File: src/rtl/instr_fetch_unit.sv
// Instruction fetch unit: owns the PC, fetches over a req/ready handshake and
// holds the word in an instruction register until the control unit acks it.
//
// state | meaning
// FETCH | request outstanding at pc, waiting for imem_ready
// VALID | instr/pc hold an unconsumed instruction, waiting for instr_ack
// HALT  | misaligned redirect taken, parked until reset
module instr_fetch_unit #(
    parameter int              XLEN     = 32,
    parameter logic [XLEN-1:0] RESET_PC = '0
) (
    input  logic            clk,
    input  logic            reset,
    output logic            imem_req,
    output logic [XLEN-1:0] imem_addr,
    input  logic            imem_ready,
    input  logic [31:0]     imem_rdata,
    output logic [31:0]     instr,
    output logic [6:0]      Opcode,
    output logic [2:0]      funct3,
    output logic            funct7,
    output logic [XLEN-1:0] pc,
    output logic [XLEN-1:0] pc_plus4,
    output logic            instr_valid,
    input  logic            instr_ack,
    input  logic            PCSrc,
    input  logic [XLEN-1:0] PCTarget,
    output logic            misaligned,
    output logic [31:0]     instret
);

    typedef enum logic [1:0] {
        FETCH = 2'd0,
        VALID = 2'd1,
        HALT  = 2'd2
    } state_t;

    localparam logic [31:0] NOP = 32'h0000_0013;

    state_t state;
    logic   req_q;

    always_ff @(posedge clk) begin
        if (reset) begin
            state       <= FETCH;
            pc          <= RESET_PC;
            instr       <= NOP;
            instr_valid <= 1'b0;
            req_q       <= 1'b1;
            misaligned  <= 1'b0;
            instret     <= '0;
        end else begin
            case (state)
                FETCH: begin
                    if (imem_ready) begin
                        instr       <= imem_rdata;
                        state       <= VALID;
                        req_q       <= 1'b0;
                        instr_valid <= 1'b1;
                    end
                end
                VALID: begin
                    if (instr_ack) begin
                        instret     <= instret + 32'd1;
                        instr_valid <= 1'b0;
                        pc          <= PCSrc ? PCTarget : pc_plus4;
                        // A misaligned target is still loaded so it can be inspected
                        if (PCSrc && (PCTarget[1:0] != 2'b00)) begin
                            state      <= HALT;
                            req_q      <= 1'b0;
                            misaligned <= 1'b1;
                        end else begin
                            state <= FETCH;
                            req_q <= 1'b1;
                        end
                    end
                end
                HALT: begin
                    req_q       <= 1'b0;
                    instr_valid <= 1'b0;
                end
                default: begin
                    state       <= HALT;
                    req_q       <= 1'b0;
                    instr_valid <= 1'b0;
                end
            endcase
        end
    end

    // Request drops immediately while reset is held, not one edge later
    assign imem_req  = req_q & ~reset;
    assign imem_addr = pc;
    assign pc_plus4  = pc + XLEN'(4);
    assign Opcode    = instr[6:0];
    assign funct3    = instr[14:12];
    assign funct7    = instr[30];

endmodule

File: config.mk
export PLATFORM = asap7
export DESIGN_NAME = instr_fetch_unit
export DESIGN_NICKNAME = d
export VERILOG_FILES = /design/src/rtl/instr_fetch_unit.sv
export SDC_FILE = /design/constraint.sdc
export NUM_CORES = 1
export LEC_CHECK = 0
export BUFFER_PORTS_ARGS = -buffer_cell BUFx4_ASAP7_75t_R
export CAP_MARGIN = 40
export CORE_MARGIN = 1.5
export CORE_UTILIZATION = 52
export CORNER = WC
export DETAILED_ROUTE_END_ITERATION = 10
export PLACE_DENSITY = 0.83
export SLEW_MARGIN = 15
export SYNTH_ARGS = -nofsm -noshare
export SYNTH_HDL_FRONTEND = slang
export SYNTH_SLANG_ARGS = --single-unit
File: constraint.sdc
# times in ps, capacitances in fF
create_clock -name clk -period 650 [get_ports clk]
set_input_delay 65 -clock clk [delete_from_list [all_inputs] [get_ports clk]]
set_output_delay 65 -clock clk [all_outputs]
set_load 1 [all_outputs]
==> results of run 1 <==
path summary, 6_finish.rpt:
check / endpoint / slack, ps / cells past startpoint
setup / recovery: pc_plus4[29] / 25 / 6
hold / removal: imem_addr[26]$_SDFFE_PP0P_ / 21 / 3
setup reg to reg: instret[17]$_SDFFE_PP0P_ / 139 / 6
hold reg to reg: misaligned$_SDFFE_PP0P_ / 98 / 2
metal layers:
layer / part of all wire, % / track usage, % / up-vias
M1: - / - / 2683
M2: 38 / 22.0 / 3593
M3: 43 / 17.6 / 547
M4: 13 / 4.82 / 127
M5: 5.8 / 4.07 / 0
M6: 0 / 0 / 0
M7: 0 / 0 / -
worst max-delay path: stages (launching register included):
cell and delay (ps):
DFFHQNx1 87, OR5x1 81, BUFx3 46, OR4x2 88
OR5x1 83, OA21x2 35, BUFx4 41
cells in the mapped netlist, drive strengths merged (10+ instances only):
| master | number | area share (%) |
|---|---|---|
| OR5 | 21 | 2.8 |
| OAI21 | 11 | 1.5 |
| OR3 | 35 | 3.5 |
| INV | 108 | 5.4 |
| NAND2 | 53 | 5.3 |
| OR2 | 13 | 1.4 |
| BUF | 132 | 11 |
| XNOR2 | 38 | 7.0 |
| AND3 | 15 | 1.5 |
| AOI21 | 10 | 1.3 |
| OA211 | 41 | 5.5 |
| AND2 | 31 | 3.1 |
| AO21 | 45 | 4.5 |
| OR4 | 34 | 4.0 |
| NOR2 | 15 | 1.5 |
| OA21 | 23 | 2.7 |
| DFFHQN | 101 | 34 |
state kept, by name (all words and copies together), names as in the netlist:
name and count:
imem_addr 32, req_q 1, instr_valid 1, state 2, instret 32, misaligned 1
instr 32
where the power goes:
group	total, mW	internal [mW]	switching, mW
Sequential	0.159	0.153	0.00564
Combinational	0.0709	0.0415	0.0280
Clock	0.0851	0.0402	0.0449
Total	0.315	0.235	0.0785
cells by family (layout without fill, tap and decap cells):
group,after synthesis,after routing
compound gates,142,142
simple gates,230,230
xor+xnor,39,39
buf+inv,240,380
flops,101,101
area by class of cell:
cell class	count	share of cell area, %
clock buffer	14	1.64
inverter	108	4.40
multi-input combinational	411	40.2
sequential	101	27.2
tap	94	2.53
timing repair buffer	258	24.1
placed cells by master, fill, tap and decap left out, drive strengths merged, types with 5 or more instances in the layout:
cell / instances
BUF: 272
INV: 108
DFFHQN: 101
NAND2: 53
AO21: 45
OA211: 41
XNOR2: 38
OR3: 35
OR4: 34
AND2: 31
OA21: 23
OR5: 21
NOR2: 15
AND3: 15
OR2: 13
OAI21: 11
AOI21: 10
AND4: 8
NOR3: 5
repair_timing:
action                     4_1_cts  5_1_grt
cloned                           0        0
setup endpoints to repair        3        4
setup buffers                    4        2
pin swaps                        0        1
resized for setup                0        2
metrics by stage:
| stage | cell area [µm²] | hold slack, ps |
|---|---|---|
| 3_3_place_gp | 106 | 95.0 |
| 6_report | 108 | 20.7 |
| 3_5_place_dp | 106 | 98.6 |
| 5_1_grt | 108 | 13.7 |
| 2_1_floorplan | 87.5 | 85.2 |
| 4_1_cts | 108 | 16.5 |
==> flow_summary.yaml, run 1 <==
run_status:
  status: "complete, no violations"
clock_tree:
  post_cts_hold_buffer_count: 0
  ctsLongestPathBuffers: 2
  numCtsBuffers: 9
  clk_pin_slew_ps: 43
  clk_latency_ps: 97
  h-tree-depth: 3
  cts_tree: "built"
  root_buffer: "BUFx4"
  cts_sinks: 101
worst_setup_path:
  startpoint: "imem_addr[6]$_SDFFE_PP0P_"
  cp-end-kind: "primary output"
  r2r-start: "instret[0]$_SDFFE_PP0P_"
  crit_type: "reg -> out"
  crit_path_max_fanout: 11
  cp.arrival_ps: 560
  cp-start-kind: "flop"
  cp.required_ps: 585
logic_synthesis:
  yosys.area_share.xor_xnor_pct: 7.23
  synth_compound_area_share_pct: 17.5
  syn_area_per_cell_um2: 0.116
  yosys_warnings: 1
  ys_types: 31
  dominantRegCellSynth: "DFFHQNx1"
  yosys.area_share.adder_pct: 0
  yosys_register_bits: 101
  synth_comb_area_leader: "simple AND/OR/NAND/NOR gates"
  synth_cells: 752
  synthArstFlopShare_pct: 0
  synth-simple-area-share_pct: 24.9
  synth.cell_area_um2: 87.5
  ys_seq_area_share_pct: 33.7
  syn-num-nets: 821
global_routing:
  grt_pass1_wl_um: 3290
  grt_max_degree: 74
  first_global_vias: 6155
  grt-ovfl-total: 0
  grtUsageTotal_pct: 9.84
floorplan:
  placementRows: 47
  die-area_um2: 255
  fp.dieW_um: 16.0
  ioPinCount: 243
  fp.dieH_um: 16.0
  core-area_um2: 164
  initial_core_util_pct: 53.2
finish:
  nets: 958
  fillCellCount: 838
  drive_above_1_share_pct: 47.2
  fin_util_pct: 65.9
  seq_area_um2: 29.5
  multiInputGateArea_um2: 43.5
  syn_to_final_growth_pct: 23.8
  diodes: 0
  instances_no_fill: 986
detailed_routing:
  drtIter0Drc: 162
  drc: 0
  drt-total-wl_um: 2160
  dr_wl_m4_um: 280
  wl_m3_um: 936
  first_pass_iters: 4
  wl_m2_um: 820
  ant_nets: 0
  vias: 6950
  wl_per_cell_um: 2.19
  vias_per_cell: 7.05
timing:
  setup_tns_ps: 0
  finalClockSkew_ps: 7.92
  slew_headroom_pct: 26.5
  worst_slack_ps: 25.4
  finalCritPeriodShare_pct: 96.1
  drv_slew: 0
  fin_crit_ps: 625
  rsz0062_at_grt: "false"
  tightest_slew_ps: 235
  report.final.setup_viol: 0
  fmax_mhz: 1600
  final_hold_viol_count: 0
place:
  place_inst: 966
  hpwl_um: 1660
  place.gp.congestion: 0.572
  port_buffers: 242
  dpl_worst_slack_ps: 99.4
power_and_ir_drop:
  p_total_mw: 0.315
  p_leak_nw: 1740
  ir_drop_mv: 1.10
  power_density_nw_per_um2: 2910
min_path:
  hold_path_class: "in -> reg"
  holdCritStartpoint: "PCTarget[26]"
job:
  cap_violations: 0
Note: power is estimated with default switching activity, not from simulation.
==> run 2, diff against run 1 <==
--- a/config.mk
+++ b/config.mk
@@ -8,10 +8,10 @@
 export BUFFER_PORTS_ARGS = -buffer_cell BUFx4_ASAP7_75t_R
 export CAP_MARGIN = 40
 export CORE_MARGIN = 1.5
-export CORE_UTILIZATION = 52
+export CORE_UTILIZATION = 50
 export CORNER = WC
 export DETAILED_ROUTE_END_ITERATION = 10
-export PLACE_DENSITY = 0.83
+export PLACE_DENSITY = 0.8
 export SLEW_MARGIN = 15
 export SYNTH_ARGS = -nofsm -noshare
 export SYNTH_HDL_FRONTEND = slang
==> run 2 against run 1 <==
Power increased by 1.1%. Clock skew fell by 0.33 ps. First-iteration DRC count is 15% higher. Critical path depth shrank 1. Final area increased by 0.24%. Register-to-register slack worse by 2 ps. Die area up 3.2%. Critical path type unchanged.
==> flow_summary.yaml, run 2 (synthesis results as in run 1) <==
worst_setup_path:
  crit_cells: 5
  r2r-start: "instret[0]$_SDFFE_PP0P_"
  crit_top_cell: "OR5x1"
  crit_type: "reg -> out"
  cp-start-kind: "flop"
  worst-path-buf-inv: 1
  slowest_stage: "DFFHQNx1"
  max_stage_delay_ps: 106
  startpoint: "imem_addr[3]$_SDFFE_PP0P_"
  cp.arrival_ps: 566
  crit_path_max_fanout: 7
  cp-end-kind: "primary output"
  reg2regPathDepth: 6
  crit_family: "simple AND/OR/NAND/NOR gates"
  cp.required_ps: 585
  path_cells: "OR5x1 -> OR4x2 -> OR5x1 -> OA21x2 -> BUFx4"
detailed_routing:
  vias: 6821
  drt-total-wl_um: 2160
  wl_m3_um: 938
  first_pass_iters: 3
  wl_per_cell_um: 2.19
  dr_wl_m4_um: 292
  ant_nets: 0
  drc: 0
  vias_per_cell: 6.90
  wl_m2_um: 811
  drtIter0Drc: 186
finish:
  final_cell_mix: "251 x BUFx4, 106 x INVx1, 101 x DFFHQNx1"
  drive_above_1_share_pct: 47.4
  syn_to_final_growth_pct: 24.1
  design_area_um2: 109
  layout_commonest_cell: "BUFx4"
  nets: 957
  diodes: 0
place:
  place.gp.congestion: 0.572
  port_buffers: 242
  placed_cell_area_um2: 106
  hpwl_um: 1670
clock_tree:
  root_buffer: "BUFx4"
  clk_pin_slew_ps: 44
  cts_tree: "built"
  numCtsBuffers: 9
  ctsLongestPathBuffers: 2
  h-tree-depth: 3
  cts_sinks: 101
  clk_latency_ps: 97
timing:
  tightest_slew_ps: 221
  drv_slew: 0
  slew_headroom_pct: 30.8
  fmax_mhz: 1590
  final_hold_viol_count: 0
  finalCritPeriodShare_pct: 97.0
  fin_crit_ps: 631
  report.final.setup_viol: 0
  finalClockSkew_ps: 7.59
  rsz0062_at_grt: "true"
floorplan:
  ioPinCount: 243
  die-area_um2: 263
  fp.dieW_um: 16.2
  core-area_um2: 171
  fp.dieH_um: 16.2
  placementRows: 48
  initial_core_util_pct: 51.2
min_path:
  hold_path_class: "in -> reg"
  min_delay_path_depth: 3
  holdCritStartpoint: "PCTarget[26]"
global_routing:
  grt_pass1_wl_um: 3320
  grt-ovfl-total: 0
  grt_max_degree: 64
  grtUsageTotal_pct: 9.72
  first_global_vias: 6272
power_and_ir_drop:
  p_total_mw: 0.319
  p_leak_nw: 1740
  power_density_nw_per_um2: 2940
  ir_drop_mv: 1.13
job:
  cap_violations: 0
run_status:
  status: "complete, no violations"
-- run 2: changes by cell type in the layout (fill, tap and decap cells not counted), sizes merged --
cell	change
INV	+1
-- run 2: power breakdown --
part / switching, mW / internal, mW
clock: 0.0479 / 0.0413
combinational: 0.0275 / 0.0413
sequential: 0.00579 / 0.153
total: 0.0812 / 0.236
-- run 2: metal layers --
metal  global-route usage [%]  vias to the layer above  part of all wire (%)
M1                          -                     2682                     -
M2                       21.5                     3524                    37
M3                       17.8                      492                    43
M4                       5.18                      123                    13
M5                       3.34                        0                   5.6
M6                          0                        0                     0
M7                          0                        -                     0
-- run 2: worst paths after layout --
path	endpoint	slack, ps
min reg2reg	imem_addr[4]$_SDFFE_PP0P_	99
max	pc_plus4[29]	19
max reg2reg	instret[17]$_SDFFE_PP0P_	137
min	imem_addr[26]$_SDFFE_PP0P_	19
-- run 2: repair_timing --
| action | in CTS | in global routing |
|---|---|---|
| hold buffers | 0 | 0 |
| setup buffers | 3 | 0 |
| gates cloned | 0 | 0 |
| resized for setup | 1 | 1 |
| endpoints found under the setup margin | 1 | 1 |
| pin swaps | 1 | 2 |
-- run 2: final cells by class --
class | count | area (µm²)
Clock buffer | 15 | 1.85
Clock inverter | 1 | 0.102
Fill cell | 903 | 62.2
Inverter | 108 | 4.77
Multi-Input combinational cell | 411 | 43.6
Sequential cell | 101 | 29.5
Tap cell | 96 | 2.80
Timing Repair Buffer | 257 | 26.0
-- run 2: through the flow --
step / std cells / util, % / setup slack [ps] / TNS [ps] / hold WS [ps]
finish: 989 / 63.6 / 19.2 / 0 / 19.0
global route: 989 / 63.6 / -0.496 / -0.496 / 13.2
CTS: 989 / 63.5 / 13.5 / 0 / 14.5
detailed placement: 970 / 62.2 / 91.5 / 0 / 98.4
global placement: 970 / 62.2 / 95.5 / 0 / 94.8
floorplan: 752 / - / 147 / 0 / 85.2
-- run 2: worst register-to-register path, stage delays in order (launching register included) --
cell and delay [ps]:
DFFHQNx1 103, OR3x1 62, OR5x1 75, BUFx2 77
OR4x1 107, OAI21x1 30, AND3x1 40
==> run 3, diff against run 2 <==
--- a/config.mk
+++ b/config.mk
@@ -8,10 +8,10 @@
 export BUFFER_PORTS_ARGS = -buffer_cell BUFx4_ASAP7_75t_R
 export CAP_MARGIN = 40
 export CORE_MARGIN = 1.5
-export CORE_UTILIZATION = 50
+export CORE_UTILIZATION = 45
 export CORNER = WC
 export DETAILED_ROUTE_END_ITERATION = 10
-export PLACE_DENSITY = 0.8
+export PLACE_DENSITY = 0.74
 export SLEW_MARGIN = 15
 export SYNTH_ARGS = -nofsm -noshare
 export SYNTH_HDL_FRONTEND = slang
==> run 3 against run 2 <==
Final area about the same. Die area up 9.0%. Sequential power about the same. First-iteration DRC count up 3.2%. Hold slack worse by 4.5 ps. Register-to-register slack about the same. Cell count up 0.40%. Power down 0.27%. Sequential share of layout area about the same. Combinational power down 0.6%. Via count down 1.3%. Count of clock-buffer cells in the layout down 4. Critical path type unchanged.
==> flow_summary.yaml, run 3 (synthesis results as in run 1) <==
run_status:
  status: "complete, no violations"
floorplan:
  core-area_um2: 192
  placementRows: 51
  initial_core_util_pct: 45.6
  fp.dieH_um: 16.9
  fp.dieW_um: 16.9
  die-area_um2: 287
  ioPinCount: 243
timing:
  finalCritPeriodShare_pct: 96.6
  setup_tns_ps: 0
  fmax_mhz: 1590
  rsz0062_at_grt: "false"
  slew_headroom_pct: 31.7
  tightest_slew_ps: 218
  drv_slew: 0
  report.final.setup_viol: 0
  fin_crit_ps: 628
  final_hold_viol_count: 0
  finalClockSkew_ps: 8.56
place:
  hpwl_um: 1650
  place.gp.congestion: 0.544
  port_buffers: 242
detailed_routing:
  vias: 6730
  drt-total-wl_um: 2140
  ant_nets: 0
  vias_per_cell: 6.78
  first_pass_iters: 4
  drtIter0Drc: 192
  wl_per_cell_um: 2.16
  drc: 0
worst_setup_path:
  cp.required_ps: 585
  cp.arrival_ps: 563
  cp-start-kind: "flop"
  slowest_stage: "DFFHQNx1"
  path_cells: "OR5x1 -> OR3x2 -> BUFx3 -> OR2x2 -> XNOR2x2 -> BUFx4"
  crit_path_max_fanout: 11
  max_stage_delay_ps: 101
  crit_type: "reg -> out"
  cp-end-kind: "primary output"
clock_tree:
  ctsLongestPathBuffers: 2
  post_cts_hold_buffer_count: 0
  root_buffer: "BUFx4"
  clk_pin_slew_ps: 47
  h-tree-depth: 3
  cts_tree: "built"
  clk_latency_ps: 99
  numCtsBuffers: 9
  cts_sinks: 101
finish:
  diodes: 0
  layout_commonest_cell: "BUFx4"
  drive_above_1_share_pct: 47.1
  fin_util_pct: 56.6
  nets: 955
  final_cell_mix: "251 x BUFx4, 106 x INVx1, 101 x DFFHQNx1"
  syn_to_final_growth_pct: 24.1
power_and_ir_drop:
  p_leak_nw: 1730
  ir_drop_mv: 1.02
  power_density_nw_per_um2: 2930
global_routing:
  grt-ovfl-total: 0
  first_global_vias: 6173
  grtUsageTotal_pct: 8.88
  grt_max_degree: 65
  grt_pass1_wl_um: 3300
job:
  cap_violations: 0
min_path:
  hold_path_class: "in -> reg"
-- run 3: cell count changes in the layout (fill, tap and decap cells not counted), sizes merged --
cell,before,now
BUF,272,266
CKINVDC,0,1
INV,109,112
-- run 3: worst max-delay path, delay by kind of cell, from the launching register on --
family / cells / cell delay (ps)
and+or+nand+nor: 3 / 224
xor gates and xnor gates: 1 / 40
DFF: 1 / 101
buffers and inverters: 2 / 98
-- run 3: through the flow --
step | worst slack, ps | hold WS [ps] | cell area [µm²] | power, mW | instances
floorplan | 147 | 85.2 | 87.5 | 0.210 | 752
global placement | 105 | 95.1 | 106 | 0.236 | 974
detailed placement | 97.2 | 96.5 | 106 | 0.236 | 974
CTS | 3.68 | 11.5 | 108 | 0.320 | 991
global route | 2.30 | 10.1 | 109 | 0.328 | 993
finish | 22.1 | 14.6 | 109 | 0.318 | 993
-- run 3: worst paths after layout --
| path | to | slack, ps | depth (start not counted) | from |
|---|---|---|---|---|
| min reg2reg | imem_addr[4]$_SDFFE_PP0P_ | 95 | 1 | imem_addr[4]$_SDFFE_PP0P_ |
| max | pc_plus4[21] | 22 | 6 | imem_addr[6]$_SDFFE_PP0P_ |
| min | imem_addr[26]$_SDFFE_PP0P_ | 15 | 3 | PCTarget[26] |
| max reg2reg | instret[17]$_SDFFE_PP0P_ | 138 | 6 | instret[0]$_SDFFE_PP0P_ |
-- run 3: timing repair --
action | in CTS | in global routing
setup buffers | 1 | 2
gates resized for setup | 1 | 1
setup endpoints to repair | 3 | 3
cloned | 0 | 0
-- run 3: layout make-up --
class | count | area, µm²
fillers | 1041 | 83.3
repair buffers | 255 | 25.7
clock buffers | 11 | 1.43
clock inverters | 5 | 0.700
flip-flops and latches | 101 | 29.5
inverters | 108 | 4.77
well taps | 102 | 2.97
multi-input cells | 411 | 43.5
-- run 3: metal layers --
layer	up-vias	GRT usage, %	routed length [µm]
M1	2679	-	-
M2	3448	20.4	829
M3	455	15.4	902
M4	146	4.53	261
M5	2	3.61	148
M6	0	0	0
M7	-	0	0
-- run 3: where the power goes --
part	internal (mW)	switching (mW)
registers	0.153	0.00572
logic	0.0412	0.0272
clock network	0.0368	0.0520
